$ cat config.mk
export PLATFORM = asap7
export DESIGN_NAME = button_conditioner_flat
export DESIGN_NICKNAME = d
export VERILOG_FILES = /design/src/rtl/button_conditioner_if.sv /design/src/rtl/button_conditioner.sv /design/src/flat_wrapper.sv
export SDC_FILE = /design/constraint.sdc
export NUM_CORES = 1
export LEC_CHECK = 0
export BUFFER_PORTS_ARGS = -buffer_cell BUFx2_ASAP7_75t_R
export CORE_UTILIZATION = 45
export CORNER = WC
export CTS_CLUSTER_SIZE = 28
export DETAILED_ROUTE_END_ITERATION = 8
export PLACE_DENSITY_LB_ADDON = 0.1
export SLEW_MARGIN = 20
export SYNTH_ARGS = -nofsm -noshare
export SYNTH_HDL_FRONTEND = slang
export SYNTH_SLANG_ARGS = --single-unit
$ cat constraint.sdc
# times in ps, capacitances in fF
create_clock -name clock -period 1400 [get_ports clock]
set_clock_uncertainty 5 [all_clocks]
set_input_delay 210 -clock clock [delete_from_list [all_inputs] [get_ports clock]]
set_output_delay 210 -clock clock [all_outputs]
set_load 5 [all_outputs]
$ cat src/rtl/button_conditioner_if.sv
`default_nettype none
// ============================================================================
// Module   : button_conditioner_if
// Purpose  : Bundles the raw key inputs and the conditioned button outputs
//            of button_conditioner. The slave side is the conditioner and the
//            master side is whatever drives the keys and consumes the results.
// Revision : 1.0 - initial release
// ============================================================================
interface button_conditioner_if;
  logic [3:0] key_n;           // raw buttons, active-low, asynchronous
  logic [3:0] butt_n;          // debounced stable levels, active-low
  logic [3:0] press;           // initial-press and auto-repeat strobes
  logic       any_press;       // OR of press
  logic       buttonClockOut;  // slow square wave
  logic       tick;            // strobe on the rising edge of buttonClockOut

  modport master (
    output key_n,
    input  butt_n, press, any_press, buttonClockOut, tick
  );

  modport slave (
    input  key_n,
    output butt_n, press, any_press, buttonClockOut, tick
  );
endinterface
`default_nettype wire

$ cat src/rtl/button_conditioner.sv
`default_nettype none
// ============================================================================
// Module   : button_conditioner
// Purpose  : Synchronises and debounces four raw active-low push buttons,
//            produces a press strobe with auto-repeat per button, and
//            generates a free-running slow square wave with a rise strobe.
// Revision : 1.0 - initial release
// ============================================================================
module button_conditioner #(
  parameter int unsigned DEBOUNCE_CYCLES = 500000,
  parameter int unsigned REPEAT_DELAY    = 25000000,
  parameter int unsigned REPEAT_PERIOD   = 5000000,
  parameter int unsigned CLK_DIV         = 250000
) (
  input  wire logic              clock,
  input  wire logic              reset_n,
  button_conditioner_if.slave    io_bus
);

  // Terminal counts; every counter is 25 bits and clears on reaching these.
  localparam logic [24:0] c_DEB_LAST = 25'(DEBOUNCE_CYCLES - 1);
  localparam logic [24:0] c_RD_LAST  = 25'(REPEAT_DELAY - 1);
  localparam logic [24:0] c_RP_LAST  = 25'(REPEAT_PERIOD - 1);
  localparam logic [24:0] c_DIV_LAST = 25'(CLK_DIV - 1);

  typedef enum logic [1:0] {
    RELEASED    = 2'd0,
    HOLD_WAIT   = 2'd1,
    HOLD_REPEAT = 2'd2
  } state_t;

  logic [3:0]  r_sync1;
  logic [3:0]  r_sync2;
  logic [3:0]  w_press_nxt;
  logic        r_any_press;
  logic [24:0] r_divcnt;
  logic        r_bclk;
  logic        r_tick;

  // Two-flop synchroniser; resets to the released level so no false press.
  always_ff @(posedge clock or negedge reset_n) begin
    if (!reset_n) begin
      r_sync1 <= 4'hF;
      r_sync2 <= 4'hF;
    end else begin
      r_sync1 <= io_bus.key_n;
      r_sync2 <= r_sync1;
    end
  end

  generate
    for (genvar gi = 0; gi < 4; gi++) begin : g_bit
      logic        r_stable;
      logic [24:0] r_dcnt;
      logic        w_flip;
      logic        w_fall;
      logic        w_rise;
      state_t      r_state;
      state_t      w_state_nxt;
      logic [24:0] r_rcnt;
      logic [24:0] w_rcnt_nxt;
      logic        w_strobe;
      logic        r_press;

      // The stable level flips on this edge; fall/rise tell the FSM which
      // way, so the strobe lands in the same cycle as the new butt_n.
      assign w_flip = (r_sync2[gi] != r_stable) && (r_dcnt == c_DEB_LAST);
      assign w_fall = w_flip &&  r_stable;
      assign w_rise = w_flip && !r_stable;

      // Debounce: count cycles of disagreement, restart on any agreement.
      always_ff @(posedge clock or negedge reset_n) begin
        if (!reset_n) begin
          r_stable <= 1'b1;
          r_dcnt   <= 25'd0;
        end else if (r_sync2[gi] == r_stable) begin
          r_dcnt   <= 25'd0;
        end else if (r_dcnt == c_DEB_LAST) begin
          r_stable <= r_sync2[gi];
          r_dcnt   <= 25'd0;
        end else begin
          r_dcnt   <= r_dcnt + 25'd1;
        end
      end

      // Repeat FSM state, repeat counter and registered strobe.
      always_ff @(posedge clock or negedge reset_n) begin
        if (!reset_n) begin
          r_state <= RELEASED;
          r_rcnt  <= 25'd0;
          r_press <= 1'b0;
        end else begin
          r_state <= w_state_nxt;
          r_rcnt  <= w_rcnt_nxt;
          r_press <= w_strobe;
        end
      end

      // Repeat FSM next state; a release always beats a due repeat strobe.
      always_comb begin
        w_state_nxt = r_state;
        w_rcnt_nxt  = r_rcnt;
        w_strobe    = 1'b0;
        case (r_state)
          RELEASED: begin
            if (w_fall) begin
              w_strobe    = 1'b1;
              w_rcnt_nxt  = 25'd0;
              w_state_nxt = HOLD_WAIT;
            end
          end
          HOLD_WAIT: begin
            if (w_rise) begin
              w_rcnt_nxt  = 25'd0;
              w_state_nxt = RELEASED;
            end else if (r_rcnt == c_RD_LAST) begin
              w_strobe    = 1'b1;
              w_rcnt_nxt  = 25'd0;
              w_state_nxt = HOLD_REPEAT;
            end else begin
              w_rcnt_nxt  = r_rcnt + 25'd1;
            end
          end
          HOLD_REPEAT: begin
            if (w_rise) begin
              w_rcnt_nxt  = 25'd0;
              w_state_nxt = RELEASED;
            end else if (r_rcnt == c_RP_LAST) begin
              w_strobe    = 1'b1;
              w_rcnt_nxt  = 25'd0;
            end else begin
              w_rcnt_nxt  = r_rcnt + 25'd1;
            end
          end
          default: begin
            w_rcnt_nxt  = 25'd0;
            w_state_nxt = RELEASED;
          end
        endcase
      end

      assign w_press_nxt[gi]   = w_strobe;
      assign io_bus.butt_n[gi] = r_stable;
      assign io_bus.press[gi]  = r_press;
    end
  endgenerate

  // any_press is registered from the same next-strobe vector as press.
  always_ff @(posedge clock or negedge reset_n) begin
    if (!reset_n) begin
      r_any_press <= 1'b0;
    end else begin
      r_any_press <= |w_press_nxt;
    end
  end

  // Free-running divider: toggle every CLK_DIV cycles, strobe on the rise.
  always_ff @(posedge clock or negedge reset_n) begin
    if (!reset_n) begin
      r_divcnt <= 25'd0;
      r_bclk   <= 1'b0;
      r_tick   <= 1'b0;
    end else begin
      r_tick <= (r_divcnt == c_DIV_LAST) && !r_bclk;
      if (r_divcnt == c_DIV_LAST) begin
        r_divcnt <= 25'd0;
        r_bclk   <= ~r_bclk;
      end else begin
        r_divcnt <= r_divcnt + 25'd1;
      end
    end
  end

  assign io_bus.any_press      = r_any_press;
  assign io_bus.buttonClockOut = r_bclk;
  assign io_bus.tick           = r_tick;

endmodule
`default_nettype wire

$ cat src/flat_wrapper.sv
// flat-port wrapper written by rule: the top's interface ports become plain ports
module button_conditioner_flat 
#(
  parameter int unsigned DEBOUNCE_CYCLES = 500000,
  parameter int unsigned REPEAT_DELAY    = 25000000,
  parameter int unsigned REPEAT_PERIOD   = 5000000,
  parameter int unsigned CLK_DIV         = 250000
)
  (clock, reset_n, io_bus_key_n, io_bus_butt_n, io_bus_press, io_bus_any_press, io_bus_buttonClockOut, io_bus_tick);
  button_conditioner_if io_bus_i ();
  input  wire logic clock;
  input  wire logic reset_n;
  input wire logic [$bits(io_bus_i.key_n)-1:0] io_bus_key_n;
  output wire logic [$bits(io_bus_i.butt_n)-1:0] io_bus_butt_n;
  output wire logic [$bits(io_bus_i.press)-1:0] io_bus_press;
  output wire logic [$bits(io_bus_i.any_press)-1:0] io_bus_any_press;
  output wire logic [$bits(io_bus_i.buttonClockOut)-1:0] io_bus_buttonClockOut;
  output wire logic [$bits(io_bus_i.tick)-1:0] io_bus_tick;
  assign io_bus_i.key_n = io_bus_key_n;
  assign io_bus_butt_n = io_bus_i.butt_n;
  assign io_bus_press = io_bus_i.press;
  assign io_bus_any_press = io_bus_i.any_press;
  assign io_bus_buttonClockOut = io_bus_i.buttonClockOut;
  assign io_bus_tick = io_bus_i.tick;
  button_conditioner #(.DEBOUNCE_CYCLES(DEBOUNCE_CYCLES), .REPEAT_DELAY(REPEAT_DELAY), .REPEAT_PERIOD(REPEAT_PERIOD), .CLK_DIV(CLK_DIV)) u_core (.clock(clock), .reset_n(reset_n), .io_bus(io_bus_i));
endmodule
==> flow_summary.toml, run 1 <==
[worst_setup_path]
r2r_cells = 7
worst-setup-path-type = "register to register"
critPathRequiredTime_ps = 1508
critical_path_arrival_ps = 815
crit_fanout = 6
worstSetupEndpointType = "register"
cp-start-kind = "register"

[placed_design]
dp.cells = 1637
routabilityCongestion = 0.558
place_hpwl_um = 2120
portBuffers = 16
place_ws_ps = 695

[clock_network]
ctsResizeCount = 0
ctsHtreeMaxLevel = 2
worstSkewPairLatency_ps = 141
ctsHoldBuffers = 0
clockBufferDepth = 3
clock_sinks = 252
cts_tree = "done"
post-cts-setup-buffer-count = 0
cts_inserted_buffers = 34
path_clk_slew_ps = 22
cts-root-buf = "BUFx4"

[floorplanning]
die_w_um = 22.6
pin_count = 17
num_rows = 76
die_area_um2 = 513
die_h_um = 22.6
core_area_um2 = 422
start_util = 0.454

[drt]
vias = 12300
drc = 0
drt-total-wl_um = 3160
wl_per_cell_um = 1.86
detail_route.first_pass.iterations = 4
drt_iter0_drc = 312
viasPerCell = 7.25
ant_nets = 0

[global_route]
grt_pass1_vias = 11100
grt_overflow = 0
track_usage = 0.0749
grt_pass1_wl_um = 5240
grt_max_degree = 91

[hold_path]
hold_path_depth = 1
hp-class = "register to register"

[timing]
rsz0062_at_grt = "false"
post-route-period-util = 0.505
relSlewSlack = 0.292
tightest_slew_ps = 226
min_period_ps = 707
slew_violations = 0
holdWs_ps = 63.0
hold_viol_final = 0
setup_slack_ps = 693
setup_viol = 0
max_freq_mhz = 1410
fin_setup_tns_ps = 0

[yosys]
syn_inst = 1268
avgSynthCellArea_um2 = 0.151
yosys_warnings = 1
synth_area_um2 = 192
yosysUniqueCellTypes = 36
synth-seq-cells = 252
synth.top_cell.area_share = 0.498
synth_area_leaders = "DFFASRHQNx1 (50%), AND3x1 (7.2%), NAND2x1 (5.5%)"
synth-seq-area-share = 0.498
yosysTopAreaCell = "DFFASRHQNx1"

[layout]
final_cell_mix = "DFFASRHQNx1 (252), TIEHIx1 (252), AND3x1 (158)"
final_util = 0.509
syn2layout_area_growth_pct = 11.9
multi_input_area_um2 = 88.7
nNetsFinal = 1531
layout.area.seq_um2 = 95.5
drive_gt1_frac = 0.198
fillCellCount = 2168
antenna-diode-count = 0
fin_cells = 1699

[job]
max-cap-violations = 0

[power_and_ir_drop]
powerDensity_nw_per_um2 = 1210
p_leak_nw = 2210
peakVddDrop_mv = 0.789

[outcome]
status = "finished clean"
## worst max-delay path, stage by stage, from the launching register on
cell,delay (ps)
DFFASRHQNx1,121
OR5x2,111
OR5x2,106
OR5x2,108
OR4x2,90
OR3x1,57
XOR2x2,54
AND2x4,26
## where the power goes
| group | total (mW) | internal [mW] | switching, mW |
|---|---|---|---|
| registers | 0.0956 | 0.0941 | 0.00111 |
| logic | 0.0126 | 0.00233 | 0.00866 |
| clock network | 0.151 | 0.0920 | 0.0588 |
| total | 0.259 | 0.188 | 0.0686 |
## cell families (layout without fill, tap and decap cells)
group	count (synthesis)	in the layout	synth area share
AOI/OAI and AO/OA	137	137	0.0821
and+or+nand+nor	678	678	0.328
buffers and inverters	138	166	0.0397
xor gates and xnor gates	62	62	0.0518
DFF	252	252	0.498
other	1	252	0.000228
## sequential cells by signal, indices dropped and copies added, names as in the netlist
register	count
u_core.g_bit.r_dcnt	100
u_core.g_bit.r_rcnt	100
u_core.r_divcnt	25
u_core.g_bit.r_state	8
u_core.g_bit.r_press	4
u_core.g_bit.r_stable	4
u_core.r_sync1	4
u_core.r_sync2	4
u_core.io_bus.any_press	1
u_core.io_bus.buttonClockOut	1
u_core.io_bus.tick	1
## per-stage QoR
stage          cell area (um2)  power [mW]
2_1_floorplan              203       0.106
3_3_place_gp               205       0.110
3_5_place_dp               205       0.110
4_1_cts                    214       0.262
5_1_grt                    215       0.270
6_report                   215       0.259
## final timing paths
kind / slack [ps] / end / from
max in group asynchronous: 1019 / u_core.r_sync2[3] / reset_n
max reg2reg: 693 / u_core.g_bit[2].r_dcnt[24] / u_core.g_bit[2].r_dcnt[0]
min: 63 / u_core.r_sync2[0] / u_core.r_sync1[0]
min in group asynchronous: 92 / u_core.g_bit[1].r_dcnt[13] / reset_n
max: 693 / u_core.g_bit[2].r_dcnt[24] / u_core.g_bit[2].r_dcnt[0]
min reg2reg: 63 / u_core.r_sync2[0] / u_core.r_sync1[0]
## metal layers
layer  GRT usage  wire length, um
M5        0.0163               71
M7             0                0
M4        0.0196              181
M2         0.185             1340
M3         0.148             1560
M6             0                0
## Yosys cell counts
cell type / instances
AO31x2: 1
NAND2x1: 121
OA33x2: 1
OR3x1: 92
AOI21x1: 8
AO32x1: 3
OR4x1: 54
AO22x1: 1
AOI211x1: 3
NOR3x1: 9
OR2x4: 1
AND2x4: 1
NAND3x1: 2
OA22x2: 1
OR4x2: 4
AND2x2: 74
OA211x2: 12
AOI22x1: 1
XNOR2x2: 19
INVx1: 84
OR2x2: 45
BUFx2: 54
NOR2x1: 35
AND5x1: 21
AO221x1: 4
TIEHIx1: 1
XOR2x2: 43
AO21x1: 20
OA21x2: 18
OR5x1: 21
OR5x2: 3
OA31x2: 1
OAI21x1: 63
AND3x1: 158
AND4x1: 37
DFFASRHQNx1: 252
## final cells by class
cell class,count,area share
clock buffers,57,0.0409
clock inverters,1,0.000339
inverters,84,0.0171
multi-input cells,877,0.413
flip-flops and latches,252,0.445
well taps,152,0.0206
tie cells,252,0.0513
repair buffers,24,0.0119
(Power assumes the default switching activity.)
==> run 2: changes to the inputs <==
Settings changed: ABC_AREA set to 1.
Clock period 1400 ps to 710 ps, I/O delays scaled along.
==> flow_summary.toml, run 2 <==
[global_route]
grt_overflow = 0
track_usage = 0.0769
grt_pass1_vias = 13000
grt_pass1_wl_um = 6210
grt_max_degree = 73

[floorplanning]
die_w_um = 24.4
die_h_um = 24.4
die_area_um2 = 594
start_util = 0.456
num_rows = 82
pin_count = 17
core_area_um2 = 494

[worst_setup_path]
cp-start-kind = "register"
worstSetupEndpointType = "register"
worst-setup-path-type = "register to register"
rrSetupSlack_ps = 130
critPathRequiredTime_ps = 792
critical_path_arrival_ps = 662
crit_fanout = 19

[yosys]
synth.most_common_cell = "INVx1"
synth_area_leaders = "DFFASRHQNx1 (42%), NOR2x1 (7.3%), XOR2x2 (6.9%)"
synth_area_um2 = 225
synth_common_cells = "INVx1 (260), DFFASRHQNx1 (252), NOR2x1 (188)"
syn_inst = 1619
avgSynthCellArea_um2 = 0.139
synth-seq-cells = 252
synth-seq-area-share = 0.424
yosys_warnings = 1
yosys_most_used_dff = "DFFASRHQNx1"
yosysUniqueCellTypes = 36
postSynth.asyncResetShare = 1.00
synth.top_cell.area_share = 0.424
yosysTopAreaCell = "DFFASRHQNx1"

[power_and_ir_drop]
p_leak_nw = 2590
powerDensity_nw_per_um2 = 1890
peakVddDrop_mv = 1.25

[timing]
slew_violations = 0
holdWs_ps = 6.29
hold_viol_final = 0
min_period_ps = 580
fin_setup_tns_ps = 0
post-route-period-util = 0.817
tightest_slew_ps = 228
max_freq_mhz = 1720
rsz0062_at_grt = "false"
relSlewSlack = 0.288
setup_slack_ps = 130
setup_viol = 0

[clock_network]
cts_tree = "done"
path_clk_slew_ps = 22
ctsHtreeMaxLevel = 1
clockBufferDepth = 3
cts-root-buf = "BUFx8"
cts_inserted_buffers = 17
ctsResizeCount = 0
clock_sinks = 252
worstSkewPairLatency_ps = 125

[placed_design]
place_hpwl_um = 2700
dpl_cell_area_um2 = 241
portBuffers = 16
place_ws_ps = 132
routabilityCongestion = 0.550
dp.cells = 2030

[layout]
syn2layout_area_growth_pct = 9.99
reg.largest.list = "u_core.g_bit.r_dcnt: 100 flops, u_core.g_bit.r_rcnt: 100 flops, u_core.r_divcnt: 25 flops"
fillCellCount = 2716
antenna-diode-count = 0
final_cell_mix = "INVx1 (259), DFFASRHQNx1 (252), TIEHIx1 (252)"
fin_cells = 2067
drive_gt1_frac = 0.160
layout_commonest_cell = "INVx1"
nNetsFinal = 1900
finish.instance_area_um2 = 248

[drt]
vias = 13900
detail_route.first_pass.iterations = 3
drc = 0
drt-total-wl_um = 3720
ant_nets = 0
drt_iter0_drc = 307
viasPerCell = 6.74
wl_per_cell_um = 1.80

[hold_path]
hp-class = "input pin to async pin"

[outcome]
status = "finished clean"

[job]
max-cap-violations = 0
-- run 2: changes by cell type after synthesis, sizes merged, moves of 34 or more --
cell / before / now
NAND2: 121 / 176
OR2: 46 / 8
INV: 84 / 267
NAND3: 2 / 36
NOR2: 35 / 199
OAI22: 0 / 51
OR3: 92 / 28
OR4: 58 / 14
XOR2: 43 / 97
-- run 2: path summary, 6_finish.rpt --
check                                             endpoint  depth (start not counted)                      start
worst max-delay path            u_core.g_bit[1].r_rcnt[18]                          9  u_core.g_bit[1].r_dcnt[0]
worst min-delay path                   u_core.r_divcnt[16]                          2                    reset_n
worst max register to register  u_core.g_bit[1].r_rcnt[18]                          9  u_core.g_bit[1].r_dcnt[0]
worst min register to register           u_core.r_sync2[1]                          1          u_core.r_sync1[1]
max in group asynchronous       u_core.g_bit[3].r_rcnt[16]                          3                    reset_n
min in group clock                       u_core.r_sync1[2]                          3            io_bus_key_n[2]
-- run 2: routing by layer --
layer  up-vias  wire, um  GRT usage  share of wire
M1        5492         -          -              -
M2        8015      1640      0.196           0.44
M3         393      1830      0.156           0.49
M4          38       180     0.0120          0.048
M5           0        69     0.0112          0.019
M6           0         0          0              0
M7           -         0          0              0
-- run 2: logic make-up (layout without fill, tap and decap cells) --
kind of cell / Yosys count / in the layout / synth area share
other: 1 / 252 / 0.000194
flip-flops: 252 / 252 / 0.424
AND/OR/NAND/NOR: 729 / 729 / 0.314
buffers and inverters: 301 / 334 / 0.0657
XOR/XNOR: 107 / 107 / 0.0762
AO/OA/AOI/OAI: 229 / 229 / 0.120
-- run 2: worst max-delay path, stage by stage (launching register included) --
cell	delay, ps
DFFASRHQNx1	109
NOR2x2	33
NAND2x2	29
NOR2x2	36
NAND3x2	48
NOR3x2	37
AOI21x1	89
INVx5	75
AND2x2	56
NOR3x1	20
-- run 2: final cells by class --
class,count,area (um2),share of cell area
Inverter,267,11.9,0.0479
Multi-Input combinational cell,1065,115,0.463
Clock buffer,25,6.01,0.0243
Sequential cell,252,95.5,0.386
Clock inverter,3,0.321,0.00130
Timing Repair Buffer,39,3.34,0.0135
Tie cell,252,11.0,0.0445
Tap cell,164,4.78,0.0193
-- run 2: per-stage QoR --
stage / power, mW / utilization
6_report: 0.469 / 0.501
5_1_grt: 0.487 / 0.501
4_1_cts: 0.475 / 0.501
3_5_place_dp: 0.217 / 0.487
3_3_place_gp: 0.217 / 0.487
2_1_floorplan: 0.208 / -
-- run 2: what timing repair did --
action	in CTS	in global routing
hold buffers	9	0
hold endpoints to repair	31	0
setup buffers	0	0
-- run 2: report_power, final --
group	internal, mW	switching (mW)	total (mW)
Combinational	0.00464	0.0195	0.0261
Sequential	0.185	0.00134	0.187
Clock	0.138	0.118	0.256
